`src/rtl/mips_multicycle_control_pkg.sv`:
```
// mips_ctrl_defs: shared opcode/funct constants, FSM state encodings
// and datapath mux codes for the multi-cycle MIPS control unit.
package mips_ctrl_defs;

    localparam logic [5:0] OP_RTYPE = 6'b000000;
    localparam logic [5:0] OP_LW    = 6'b100011;
    localparam logic [5:0] OP_SW    = 6'b101011;
    localparam logic [5:0] OP_BEQ   = 6'b000100;
    localparam logic [5:0] OP_BNE   = 6'b000101;
    localparam logic [5:0] OP_ADDI  = 6'b001000;
    localparam logic [5:0] OP_J     = 6'b000010;
    localparam logic [5:0] OP_JAL   = 6'b000011;

    localparam logic [5:0] FN_JR    = 6'b001000;

    typedef enum logic [3:0] {
        S_FETCH    = 4'd0,
        S_DECODE   = 4'd1,
        S_EXEC     = 4'd2,
        S_R_WB     = 4'd3,
        S_ADDI_EX  = 4'd4,
        S_I_WB     = 4'd5,
        S_MEM_ADDR = 4'd6,
        S_LW_RD    = 4'd7,
        S_LW_WB    = 4'd8,
        S_SW_WR    = 4'd9,
        S_BRANCH   = 4'd10,
        S_JUMP     = 4'd11,
        S_JAL      = 4'd12,
        S_JR       = 4'd13,
        S_ILLEGAL  = 4'd14,
        S_HALT     = 4'd15
    } state_t;

    localparam logic [2:0] ULA_ADD   = 3'b000;
    localparam logic [2:0] ULA_SUB   = 3'b001;
    localparam logic [2:0] ULA_FUNCT = 3'b010;

    localparam logic [1:0] PCS_ULA    = 2'b00;
    localparam logic [1:0] PCS_ALUOUT = 2'b01;
    localparam logic [1:0] PCS_JUMP   = 2'b10;
    localparam logic [1:0] PCS_REGA   = 2'b11;

    localparam logic [1:0] RD_RT = 2'b00;
    localparam logic [1:0] RD_RD = 2'b01;
    localparam logic [1:0] RD_RA = 2'b10;

    localparam logic [1:0] SRCB_REGB   = 2'b00;
    localparam logic [1:0] SRCB_FOUR   = 2'b01;
    localparam logic [1:0] SRCB_IMM    = 2'b10;
    localparam logic [1:0] SRCB_IMM_SH = 2'b11;

endpackage

```
`src/rtl/mips_multicycle_control_if.sv`:
```
// mips_multicycle_control_if: unified memory port request/ready bundle.
// master (control FSM): drives MemRead, MemWrite, IorD; samples mem_ready.
// slave (memory): samples the request, drives mem_ready on completion.
interface mips_multicycle_control_if;

    logic MemRead;
    logic MemWrite;
    logic IorD;
    logic mem_ready;

    modport master (
        output MemRead,
        output MemWrite,
        output IorD,
        input  mem_ready
    );

    modport slave (
        input  MemRead,
        input  MemWrite,
        input  IorD,
        output mem_ready
    );

endinterface

```
`src/rtl/mips_multicycle_control_decode.sv`:
```
// mips_mc_decode: combinational opcode/funct dispatch for the DECODE state.
// Ports: opcode_i, funct_i in; next_o (state after DECODE), illegal_o out.
module mips_mc_decode
    import mips_ctrl_defs::*;
(
    input  logic [5:0] opcode_i,
    input  logic [5:0] funct_i,
    output state_t     next_o,
    output logic       illegal_o
);

    always_comb begin
        next_o    = S_ILLEGAL;
        illegal_o = 1'b1;
        case (opcode_i)
            OP_RTYPE: begin
                next_o    = (funct_i == FN_JR) ? S_JR : S_EXEC;
                illegal_o = 1'b0;
            end
            OP_LW, OP_SW: begin
                next_o    = S_MEM_ADDR;
                illegal_o = 1'b0;
            end
            OP_BEQ, OP_BNE: begin
                next_o    = S_BRANCH;
                illegal_o = 1'b0;
            end
            OP_ADDI: begin
                next_o    = S_ADDI_EX;
                illegal_o = 1'b0;
            end
            OP_J: begin
                next_o    = S_JUMP;
                illegal_o = 1'b0;
            end
            OP_JAL: begin
                next_o    = S_JAL;
                illegal_o = 1'b0;
            end
            default: begin
                next_o    = S_ILLEGAL;
                illegal_o = 1'b1;
            end
        endcase
    end

endmodule

```
`src/rtl/mips_multicycle_control.sv`:
```
// mips_multicycle_control: multi-cycle MIPS control FSM (3-5 cycles/instr).
// Ports: clock, reset (async, active-low); opcode, funct, zero from datapath;
// mem (master modport: MemRead/MemWrite/IorD request, mem_ready reply);
// datapath mux/enable outputs, instr_done retire pulse, sticky illegal,
// state_dbg. Optional macro MIPS_MC_PERF_COUNT_EN adds cycle_cnt/instr_cnt.
module mips_multicycle_control
    import mips_ctrl_defs::*;
#(
    parameter bit HALT_ON_ILLEGAL = 1'b1,
    parameter int PERF_W          = 32
) (
    input  logic        clock,
    input  logic        reset,
    input  logic [5:0]  opcode,
    input  logic [5:0]  funct,
    input  logic        zero,
    mips_multicycle_control_if.master mem,
    output logic        PCWrite,
    output logic        PCWriteCond,
    output logic        IRWrite,
    output logic        MemtoReg,
    output logic [1:0]  RegDst,
    output logic        isJAL,
    output logic        RegWrite,
    output logic        ALUSrcA,
    output logic [1:0]  ALUSrcB,
    output logic [2:0]  ula_operation,
    output logic [1:0]  PCSource,
    output logic        branch_ne,
    output logic        instr_done,
    output logic        illegal,
    output logic [3:0]  state_dbg
`ifdef MIPS_MC_PERF_COUNT_EN
    ,
    output logic [PERF_W-1:0] cycle_cnt,
    output logic [PERF_W-1:0] instr_cnt
`endif
);

    state_t state_q, state_d;
    state_t dec_next;
    logic   dec_illegal;
    logic   run_q;
    logic   illegal_q;
    logic   mem_read, mem_write, iord;

    // zero is qualified in the datapath through PCWriteCond/branch_ne.
    logic unused_zero;
    assign unused_zero = zero;

    mips_mc_decode u_decode (
        .opcode_i  (opcode),
        .funct_i   (funct),
        .next_o    (dec_next),
        .illegal_o (dec_illegal)
    );

    // run_q holds every output at 0 until the first edge after reset,
    // even though the state register already reads FETCH.
    always_ff @(posedge clock or negedge reset) begin
        if (!reset) begin
            state_q   <= S_FETCH;
            run_q     <= 1'b0;
            illegal_q <= 1'b0;
        end else begin
            state_q <= state_d;
            run_q   <= 1'b1;
            if (state_q == S_ILLEGAL)
                illegal_q <= 1'b1;
        end
    end

    always_comb begin
        state_d       = state_q;
        PCWrite       = 1'b0;
        PCWriteCond   = 1'b0;
        iord          = 1'b0;
        mem_read      = 1'b0;
        mem_write     = 1'b0;
        IRWrite       = 1'b0;
        MemtoReg      = 1'b0;
        RegDst        = RD_RT;
        isJAL         = 1'b0;
        RegWrite      = 1'b0;
        ALUSrcA       = 1'b0;
        ALUSrcB       = SRCB_REGB;
        ula_operation = ULA_ADD;
        PCSource      = PCS_ULA;
        branch_ne     = 1'b0;
        instr_done    = 1'b0;

        if (run_q) begin
            unique case (state_q)
                S_FETCH: begin
                    mem_read = 1'b1;
                    ALUSrcB  = SRCB_FOUR;
                    IRWrite  = mem.mem_ready;
                    PCWrite  = mem.mem_ready;
                    if (mem.mem_ready)
                        state_d = S_DECODE;
                end
                S_DECODE: begin
                    ALUSrcB = SRCB_IMM_SH;
                    state_d = dec_illegal ? S_ILLEGAL : dec_next;
                end
                S_EXEC: begin
                    ALUSrcA       = 1'b1;
                    ula_operation = ULA_FUNCT;
                    state_d       = S_R_WB;
                end
                S_R_WB: begin
                    RegDst     = RD_RD;
                    RegWrite   = 1'b1;
                    instr_done = 1'b1;
                    state_d    = S_FETCH;
                end
                S_ADDI_EX: begin
                    ALUSrcA = 1'b1;
                    ALUSrcB = SRCB_IMM;
                    state_d = S_I_WB;
                end
                S_I_WB: begin
                    RegWrite   = 1'b1;
                    instr_done = 1'b1;
                    state_d    = S_FETCH;
                end
                S_MEM_ADDR: begin
                    ALUSrcA = 1'b1;
                    ALUSrcB = SRCB_IMM;
                    state_d = (opcode == OP_LW) ? S_LW_RD : S_SW_WR;
                end
                S_LW_RD: begin
                    mem_read = 1'b1;
                    iord     = 1'b1;
                    if (mem.mem_ready)
                        state_d = S_LW_WB;
                end
                S_LW_WB: begin
                    MemtoReg   = 1'b1;
                    RegWrite   = 1'b1;
                    instr_done = 1'b1;
                    state_d    = S_FETCH;
                end
                S_SW_WR: begin
                    mem_write = 1'b1;
                    iord      = 1'b1;
                    if (mem.mem_ready) begin
                        instr_done = 1'b1;
                        state_d    = S_FETCH;
                    end
                end
                S_BRANCH: begin
                    ALUSrcA       = 1'b1;
                    ula_operation = ULA_SUB;
                    PCWriteCond   = 1'b1;
                    PCSource      = PCS_ALUOUT;
                    branch_ne     = (opcode == OP_BNE);
                    instr_done    = 1'b1;
                    state_d       = S_FETCH;
                end
                S_JUMP: begin
                    PCWrite    = 1'b1;
                    PCSource   = PCS_JUMP;
                    instr_done = 1'b1;
                    state_d    = S_FETCH;
                end
                S_JAL: begin
                    PCWrite    = 1'b1;
                    PCSource   = PCS_JUMP;
                    RegDst     = RD_RA;
                    isJAL      = 1'b1;
                    RegWrite   = 1'b1;
                    instr_done = 1'b1;
                    state_d    = S_FETCH;
                end
                S_JR: begin
                    PCWrite    = 1'b1;
                    PCSource   = PCS_REGA;
                    instr_done = 1'b1;
                    state_d    = S_FETCH;
                end
                S_ILLEGAL: begin
                    state_d = HALT_ON_ILLEGAL ? S_HALT : S_FETCH;
                end
                S_HALT: begin
                    state_d = S_HALT;
                end
                default: begin
                    state_d = S_FETCH;
                end
            endcase
        end
    end

    assign mem.MemRead  = mem_read;
    assign mem.MemWrite = mem_write;
    assign mem.IorD     = iord;

    // Flag is visible in the ILLEGAL cycle itself, then held by illegal_q.
    assign illegal   = illegal_q | (state_q == S_ILLEGAL);
    assign state_dbg = state_q;

`ifdef MIPS_MC_PERF_COUNT_EN
    logic [PERF_W-1:0] cycle_cnt_q;
    logic [PERF_W-1:0] instr_cnt_q;

    always_ff @(posedge clock or negedge reset) begin
        if (!reset) begin
            cycle_cnt_q <= '0;
            instr_cnt_q <= '0;
        end else begin
            if (state_q != S_HALT)
                cycle_cnt_q <= cycle_cnt_q + 1'b1;
            if (instr_done)
                instr_cnt_q <= instr_cnt_q + 1'b1;
        end
    end

    assign cycle_cnt = cycle_cnt_q;
    assign instr_cnt = instr_cnt_q;
`else
    localparam int unused_perf_w = PERF_W;
`endif

endmodule

```
`src/flat_wrapper.sv`:
```
// flat-port wrapper written by rule: the top's interface ports become plain ports
module mips_multicycle_control_flat import mips_ctrl_defs::*;
#(
    parameter bit HALT_ON_ILLEGAL = 1'b1,
    parameter int PERF_W          = 32
)
  (clock, reset, opcode, funct, zero, PCWrite, PCWriteCond, IRWrite, MemtoReg, RegDst, isJAL, RegWrite, ALUSrcA, ALUSrcB, ula_operation, PCSource, branch_ne, instr_done, illegal, state_dbg, mem_MemRead, mem_MemWrite, mem_IorD, mem_mem_ready);
  mips_multicycle_control_if mem_i ();
  input  logic clock;
  input  logic reset;
  input  logic [5:0] opcode;
  input  logic [5:0] funct;
  input  logic zero;
  output logic PCWrite;
  output logic PCWriteCond;
  output logic IRWrite;
  output logic MemtoReg;
  output logic [1:0] RegDst;
  output logic isJAL;
  output logic RegWrite;
  output logic ALUSrcA;
  output logic [1:0] ALUSrcB;
  output logic [2:0] ula_operation;
  output logic [1:0] PCSource;
  output logic branch_ne;
  output logic instr_done;
  output logic illegal;
  output logic [3:0] state_dbg;
  output wire logic [$bits(mem_i.MemRead)-1:0] mem_MemRead;
  output wire logic [$bits(mem_i.MemWrite)-1:0] mem_MemWrite;
  output wire logic [$bits(mem_i.IorD)-1:0] mem_IorD;
  input wire logic [$bits(mem_i.mem_ready)-1:0] mem_mem_ready;
  assign mem_MemRead = mem_i.MemRead;
  assign mem_MemWrite = mem_i.MemWrite;
  assign mem_IorD = mem_i.IorD;
  assign mem_i.mem_ready = mem_mem_ready;
  mips_multicycle_control #(.HALT_ON_ILLEGAL(HALT_ON_ILLEGAL), .PERF_W(PERF_W)) u_core (.clock(clock), .reset(reset), .opcode(opcode), .funct(funct), .zero(zero), .mem(mem_i), .PCWrite(PCWrite), .PCWriteCond(PCWriteCond), .IRWrite(IRWrite), .MemtoReg(MemtoReg), .RegDst(RegDst), .isJAL(isJAL), .RegWrite(RegWrite), .ALUSrcA(ALUSrcA), .ALUSrcB(ALUSrcB), .ula_operation(ula_operation), .PCSource(PCSource), .branch_ne(branch_ne), .instr_done(instr_done), .illegal(illegal), .state_dbg(state_dbg));
endmodule
```
`config.mk`:
```
export PLATFORM = ihp-sg13g2
export DESIGN_NAME = mips_multicycle_control_flat
export DESIGN_NICKNAME = d
export VERILOG_FILES = /design/src/rtl/mips_multicycle_control_pkg.sv /design/src/rtl/mips_multicycle_control_if.sv /design/src/rtl/mips_multicycle_control_decode.sv /design/src/rtl/mips_multicycle_control.sv /design/src/flat_wrapper.sv
export SDC_FILE = /design/constraint.sdc
export NUM_CORES = 1
export LEC_CHECK = 0
export BUFFER_PORTS_ARGS = -buffer_cell sg13g2_buf_2
export CAP_MARGIN = 20
export CELL_PAD_IN_SITES_DETAIL_PLACEMENT = 1
export CELL_PAD_IN_SITES_GLOBAL_PLACEMENT = 2
export CORE_MARGIN = 20
export CORE_UTILIZATION = 27
export DETAILED_ROUTE_END_ITERATION = 7
export GPL_ROUTABILITY_DRIVEN = 0
export GPL_TIMING_DRIVEN = 0
export PLACE_DENSITY_LB_ADDON = 0.05
export RECOVER_POWER = 25
export SLEW_MARGIN = 20
export SYNTH_ARGS = -nofsm -noshare
export SYNTH_HDL_FRONTEND = slang
export SYNTH_SLANG_ARGS = --single-unit
```
`constraint.sdc`:
```
create_clock -name clock -period 1.9 [get_ports clock]
set_input_delay 0.19 -clock clock [delete_from_list [all_inputs] [get_ports clock]]
set_output_delay 0.19 -clock clock [all_outputs]
set_load 0.02 [all_outputs]
```
==> qor_table.md, run 1 <==
| Step | Item | This run |
|---|---|---|
| clock network | Number of buffers between clock root and the deepest sink | 2 |
| outcome | Outcome | complete, no violations |
| clock network | H-tree lvl count | 1 |
| worst setup path | Largest delay contributor family on the critical path | simple AND/OR/NAND/NOR gates |
| placement | Sum of net half-perimeters after detailed placement | 3800 um |
| worst setup path | Crit path cell chain | buf_4, buf_1, nand2_1, nor3_1, and2_1, buf_2 |
| yosys | Yosys warns | 1 |
| grt | Wire length of the first global-routing pass | 7120 um |
| finish | Fillcell total | 376 |
| power and ir drop | PD cells | 588 nW/um^2 |
| worst setup path | Worst-case reg-to-reg path depth | 7 |
| worst setup path | Number of buffers and inverters on the critical path | 3 |
| worst setup path | Kind of launch point of the worst setup path | flop |
| grt | Remaining global-route overflow | 0 |
| finish | Non-Filler Instances | 170 |
| power and ir drop | Max VDD drop | 0.0101 V |
| job | Number of max-capacitance violations reported | 0 |
| yosys | Post-synthesis instance total | 123 |
| sta | Min cycle time layout | 1.45 ns |
| yosys | Net count of the mapped netlist | 139 |
| drt | Final Routed Wirelength | 4440 um |
| yosys | Area contributors post-synth | sg13g2_dfrbpq_1 22%, sg13g2_nor2_1 12%, sg13g2_a21oi_1 6.1%, sg13g2_nand2_1 5.4%, sg13g2_nor4_1 4.9% |
| worst setup path | Library cell contributing the largest single delay on the critical path | sg13g2_dfrbpq_1 |
| sta | Setup repair after global routing missed its margin | no |
| die | Die outline height | 110 um |
| sta | Top achievable clock speed | 688 MHz |
| min path | Path category of the worst min-delay check | flop to flop |
| finish | Area of all sequential standard cells | 294 um^2 |
| worst setup path | Biggest cell delay along the critical path | 0.21 ns |
| sta | Worst slew margin relative to its limit | 86.7% |
| drt | Starting DRC count in detailed routing | 36 |
| die | Area of the die | 12200 um^2 |
| drt | Routed Antenna Nets | 0 |
| yosys | Dominant register cell in the synthesized netlist | sg13g2_dfrbpq_1 |
| clock network | Number of buffers added by the clock tree synthesis step | 3 |
| grt | Pin count of the biggest net entering global routing | 9 |
| drt | WL/cell | 26.1 um |
| finish | Layout Area Growth over Synthesis | 31.9% |
| power and ir drop | Tot Pwr | 1.04 mW |
| finish | Post-layout util | 39.2% |
| sta | Transition at the pin with the smallest max-transition slack | 0.334 ns |
| placement | Number of buffers added on ports | 39 |
| yosys | Sequential cell area fraction in the yosys report | 22.0% |
| sta | Setup violation total in the final timing report | 0 |
| sta | Final setup TNS | 0 ns |
| worst setup path | Crit. path cell count | 6 |
| finish | Number of diodes | 0 |
| yosys | Syn_area_per_cell | 10.9 um^2 |
| worst setup path | Worst setup EP type | primary output |
| yosys | Cell area after technology mapping | 1340 um^2 |
| sta | Clk_skew | 0.00243 ns |
| grt | Number of antenna violations at the first check in global routing | 0 |
| sta | Max-fanout violation count | 0 |
| die | Number of core rows | 17 |
| yosys | Share of the synthesized area in the top cell type | 22.0% |
| drt | DRC | 0 |
| die | Initial core utilization | 29.7% |
| sta | Final clock period utilization by the worst path | 76.4% |
| yosys | Number of distinct standard cells referenced by the synthesized netlist | 28 |
| sta | Final-layout worst hold slack | 0.282 ns |
| clock network | PostCTS Resize Cnt | 0 |
| placement | Number of placed instances, taps included | 167 |
| worst setup path | Max Fanout on Critical Path | 8 |
| clock network | TritonCTS clock tree | done |
| power and ir drop | Leakage dissipation | 159 nW |
| worst setup path | CP required | 1.71 ns |
| clock network | Number of clock sinks | 6 |
| clock network | Worst-skew pair later-pin latency | 0.16 ns |
| clock network | Clock input transition at the sequential cells of the worst setup and hold paths | 0.03 ns |
| min path | Worst Hold Path Cells | 1 |
| clock network | Number of buffers inserted by post-CTS setup repair | 0 |
| die | Io pins | 42 |
| worst setup path | Data arrival time of the critical path | 1.26 ns |
| yosys | Synth Register Bits | 6 |
| drt | Via count of the routed design | 974 |
| yosys | Library cell with the largest summed area after synthesis | sg13g2_dfrbpq_1 |
| die | Well Taps | 0 |
| clock network | CTS root buf | sg13g2_buf_4 |
| finish | Number of nets in the layout | 188 |
| die | Core box area | 4500 um^2 |
| drt | Number of search-and-repair iterations in the first detailed-routing pass | 4 |
| grt | Number of global-route vias before repair | 1083 |
| sta | Final Max Slew Viols | 0 |
| finish | Multi-input gate area in the final layout | 904 um^2 |
| grt | Global router's overall resource usage | 5.18% |
| die | Die Width | 110 um |
| sta | Final number of hold-violating endpoints | 0 |
| clock network | CTS hold repair buffers | 0 |
| finish | Ratio of cells with drive above 1 in the final layout | 25.9% |
| drt | Via/cell ratio | 5.73 |
| worst setup path | Critical path class | flop to primary output |
==> layout by cell type, fill, tap and decap left out, types with 2 or more instances in the layout <==
master / instances
sg13g2_a21oi_1: 9
sg13g2_nor3_1: 7
sg13g2_a21o_1: 4
sg13g2_and3_1: 3
sg13g2_buf_1: 14
sg13g2_or2_1: 2
sg13g2_a221oi_1: 2
sg13g2_inv_1: 8
sg13g2_dfrbpq_1: 6
sg13g2_nand2_1: 10
sg13g2_buf_4: 5
sg13g2_nand3b_1: 2
sg13g2_nand3_1: 3
sg13g2_nor2b_1: 2
sg13g2_nor2_1: 23
sg13g2_and2_1: 6
sg13g2_nand2b_1: 3
sg13g2_o21ai_1: 7
sg13g2_a22oi_1: 5
sg13g2_buf_2: 36
sg13g2_nor4_1: 6
==> cells by family after synthesis <==
| logic type | synth area share, % |
|---|---|
| simple gates | 45.6 |
| buf+inv | 9.36 |
| compound gates | 20.9 |
| other cells | 1.09 |
| xor+xnor | 1.09 |
| flops | 22.0 |
==> routing by layer <==
layer   global-route usage [%]  vias to the layer above  wire length [um]
Metal3                    7.33                       15              1760
Metal2                    14.3                      441              2630
Metal5                       0                        -                 0
Metal1                       -                      518                 -
Metal4                       0                        0                45
==> final cells by class <==
cell class | instances | share of cell area [%]
multi-input combinational | 98 | 51.2
timing repair buffer | 44 | 21.7
sequential | 6 | 16.7
buffer | 8 | 4.22
inverter | 9 | 2.88
clock buffer | 3 | 2.47
tie | 2 | 0.823
==> power by group <==
| part | internal (mW) | switching [mW] |
|---|---|---|
| clock | 0.0575 | 0.0305 |
| sequential | 0.239 | 0.0427 |
| combinational | 0.243 | 0.424 |
==> cells in the mapped netlist (3+ instances only) <==
master           count
sg13g2_nor2_1       23
sg13g2_nand2_1      10
sg13g2_a21oi_1       9
sg13g2_inv_1         8
sg13g2_nor3_1        7
sg13g2_o21ai_1       7
sg13g2_and2_1        6
sg13g2_dfrbpq_1      6
sg13g2_nor4_1        6
sg13g2_a22oi_1       5
sg13g2_buf_1         5
sg13g2_a21o_1        4
sg13g2_and3_1        3
sg13g2_nand2b_1      3
sg13g2_nand3_1       3
==> state kept, by name, indices dropped and copies added, names as in the netlist <==
name,flops
u_core.state_dbg,4
u_core.illegal_q,1
u_core.run_q,1
==> path summary, 6_finish.rpt <==
| path | start | end | slack, ns |
|---|---|---|---|
| min in group asynchronous | reset | u_core.illegal_q$_DFFE_PN0P_ | 0.32 |
| max | u_core.state_dbg[3]$_DFFE_PN0P_ | branch_ne | 0.45 |
| max reg2reg | u_core.state_dbg[1]$_DFFE_PN0P_ | u_core.state_dbg[0]$_DFFE_PN0P_ | 0.57 |
| min reg2reg | u_core.illegal_q$_DFFE_PN0P_ | u_core.illegal_q$_DFFE_PN0P_ | 0.28 |
| min | u_core.illegal_q$_DFFE_PN0P_ | u_core.illegal_q$_DFFE_PN0P_ | 0.28 |
| max in group asynchronous | reset | u_core.state_dbg[0]$_DFFE_PN0P_ | 1.56 |
==> through the flow <==
stage	worst slack, ns	cell area [um^2]
after CTS	0.442	1770
after detailed placement	0.588	1730
after global placement	0.692	1690
after floorplan	0.679	1340
final	0.448	1760
after global routing	0.333	1760
(Power assumes the default switching activity.)
==> inputs of run 2 (changes only) <==
CORE_UTILIZATION = 23   (was 27)
clock period = 1.29 ns   (was 1.9 ns; I/O delays follow)
==> qor_table.md, run 2 (synthesis results as in run 1) <==
| Step | Item | This run |
|---|---|---|
| job | Number of max-capacitance violations reported | 0 |
| sta | Worst slew margin relative to its limit | 87.7% |
| sta | Final number of hold-violating endpoints | 0 |
| clock network | Number of buffers added by the clock tree synthesis step | 3 |
| sta | Transition at the pin with the smallest max-transition slack | 0.309 ns |
| finish | Non-Filler Instances | 174 |
| grt | Global router's overall resource usage | 4.54% |
| finish | Fillcell total | 439 |
| sta | Final clock period utilization by the worst path | 93.0% |
| finish | Number of diodes | 0 |
| finish | Area of all sequential standard cells | 298 um^2 |
| drt | Via/cell ratio | 5.79 |
| sta | Final setup TNS | 0 ns |
| die | Die outline height | 116 um |
| worst setup path | Library cell contributing the largest single delay on the critical path | sg13g2_dfrbpq_1 |
| clock network | Clock input transition at the sequential cells of the worst setup and hold paths | 0.03 ns |
| die | Die Width | 116 um |
| placement | Number of placed instances, taps included | 167 |
| worst setup path | Data arrival time of the critical path | 1.07 ns |
| sta | Setup violation total in the final timing report | 0 |
| placement | Number of buffers added on ports | 39 |
| power and ir drop | Leakage dissipation | 215 nW |
| drt | WL/cell | 25.6 um |
| finish | Most used cells in the layout excluding fill and tap cells | 42 x sg13g2_buf_2, 22 x sg13g2_nor2_1, 9 x sg13g2_nand2_1, 9 x sg13g2_a21oi_1 |
| sta | Top achievable clock speed | 834 MHz |
| drt | Routed Antenna Nets | 0 |
| drt | Via count of the routed design | 1007 |
| die | Area of the die | 13500 um^2 |
| power and ir drop | Combinational Power Share | 67.2% |
| die | Core box area | 5450 um^2 |
| outcome | Outcome | complete, no violations |
| finish | Number of nets in the layout | 192 |
| worst setup path | Critical path class | flop to primary output |
| die | Number of core rows | 19 |
| drt | Final Routed Wirelength | 4460 um |
| clock network | TritonCTS clock tree | done |
| power and ir drop | Part of the total power dissipated in sequential elements | 25.2% |
| power and ir drop | Switching power total | 748 uW |
| drt | Starting DRC count in detailed routing | 44 |
| worst setup path | Cell occurring most often along the worst timing path | sg13g2_buf_4 |
| clock network | CTS hold repair buffers | 0 |
| worst setup path | Biggest cell delay along the critical path | 0.20 ns |
| drt | Number of search-and-repair iterations in the first detailed-routing pass | 4 |
| grt | Number of global-route vias before repair | 1100 |
| grt | Pin count of the biggest net entering global routing | 9 |
| finish | Ratio of cells with drive above 1 in the final layout | 33.9% |
| worst setup path | Crit path cell chain | buf_4, buf_4, buf_1, buf_4, nor2_1, a21oi_1, nor2_1, buf_2 |
| finish | Layout Area Growth over Synthesis | 39.1% |
| clock network | Worst-skew pair later-pin latency | 0.15 ns |
| finish | Most common cell after layout, fill and taps aside | sg13g2_buf_2 |
| worst setup path | Worst setup EP type | primary output |
| sta | Max-fanout violation count | 0 |
| finish | Multi-input gate area in the final layout | 918 um^2 |
| grt | Remaining global-route overflow | 0 |
| grt | Wire length of the first global-routing pass | 6970 um |
| clock network | H-tree lvl count | 1 |
| sta | Setup repair after global routing missed its margin | no |
| die | Well Taps | 0 |
| sta | Clk_skew | 0.000570 ns |
| die | Io pins | 42 |
| sta | Min cycle time layout | 1.20 ns |
| grt | Number of antenna violations at the first check in global routing | 0 |
| power and ir drop | Switching share of power | 45.7% |
| clock network | Number of clock sinks | 6 |
| placement | Sum of net half-perimeters after detailed placement | 3770 um |
| clock network | Number of buffers between clock root and the deepest sink | 2 |
| min path | Path category of the worst min-delay check | input pin to async pin |
| power and ir drop | Max VDD drop | 0.00272 V |
| worst setup path | CP required | 1.16 ns |
| sta | Final Max Slew Viols | 0 |
| power and ir drop | Internal Dissipation | 890 uW |
| drt | DRC | 0 |
| power and ir drop | PD cells | 881 nW/um^2 |
| worst setup path | Kind of launch point of the worst setup path | flop |
| die | Initial core utilization | 24.6% |
| worst setup path | Max Fanout on Critical Path | 8 |
| finish | Max FFs per register | 4 |
| clock network | CTS root buf | sg13g2_buf_4 |
| power and ir drop | Tot Pwr | 1.64 mW |
| power and ir drop | Clock network power share | 7.5% |
run 2: cell count changes in the layout (fill, tap and decap cells not counted), sizes merged:
| cell | change |
|---|---|
| buf | +4 |
run 2: area by class of cell:
class / instances / area share (%)
Timing Repair Buffer: 48 / 24.8
Inverter: 9 / 2.73
Tie cell: 2 / 0.780
Multi-Input combinational cell: 98 / 49.4
Sequential cell: 6 / 16.0
Clock buffer: 3 / 2.34
Buffer: 8 / 4.00
run 2: final timing paths:
path,from,endpoint,slack (ns),cells past startpoint
worst max-delay path,u_core.state_dbg[0]$_DFFE_PN0P_,ALUSrcB[1],0.09,8
worst min-delay path,reset,u_core.illegal_q$_DFFE_PN0P_,0.26,1
worst max register to register,u_core.state_dbg[3]$_DFFE_PN0P_,u_core.state_dbg[0]$_DFFE_PN0P_,0.13,9
worst min register to register,u_core.illegal_q$_DFFE_PN0P_,u_core.illegal_q$_DFFE_PN0P_,0.28,1
max in group asynchronous,reset,u_core.state_dbg[2]$_DFFE_PN0P_,1.01,1
min in group clock,u_core.illegal_q$_DFFE_PN0P_,u_core.illegal_q$_DFFE_PN0P_,0.28,1
run 2: metal layers:
metal / GRT usage [%] / vias up / part of all wire, % / wire length (um)
Metal1: - / 528 / - / -
Metal2: 10.9 / 470 / 51 / 2290
Metal3: 7.63 / 9 / 47 / 2110
Metal4: 0 / 0 / 1.5 / 67
Metal5: 0 / - / 0 / 0
run 2: worst max-delay path: cells and delay by family (launching register included):
kind | cells | cell delay [ns]
AND/OR/NAND/NOR | 2 | 0.09
buffers and inverters | 5 | 0.56
AO/OA/AOI/OAI | 1 | 0.07
flip-flops | 1 | 0.20
run 2: power by group through the flow:
| stage | Clock, mW | Sequential, mW | Combinational (mW) |
|---|---|---|---|
| after global routing | 0.134 | 0.425 | 1.24 |
| final | 0.123 | 0.414 | 1.10 |
| after global placement | 0 | 0.420 | 0.962 |
| after detailed placement | 0 | 0.421 | 1.00 |
| after CTS | 0.127 | 0.422 | 1.03 |
| after floorplan | 0 | 0.435 | 0.603 |
run 2: metrics by stage:
stage                     hold WS (ns)  setup slack, ns  util (%)  cell area (um^2)
after detailed placement         0.275           0.0284      31.7              1730
after global placement           0.276           0.0948      31.0              1690
after CTS                        0.199         -0.00371      32.9              1790
after floorplan                  0.226            0.130         -              1340
final                            0.261           0.0909      34.1              1860
after global routing             0.279          0.00591      34.1              1860
run 2: timing repair:
| action | in CTS | in global routing |
|---|---|---|
| setup buffers | 0 | 4 |
| resized for setup | 7 | 6 |
| endpoints found under the hold margin | 0 | 0 |
| pin swaps | 0 | 2 |
| setup endpoints to repair | 10 | 16 |
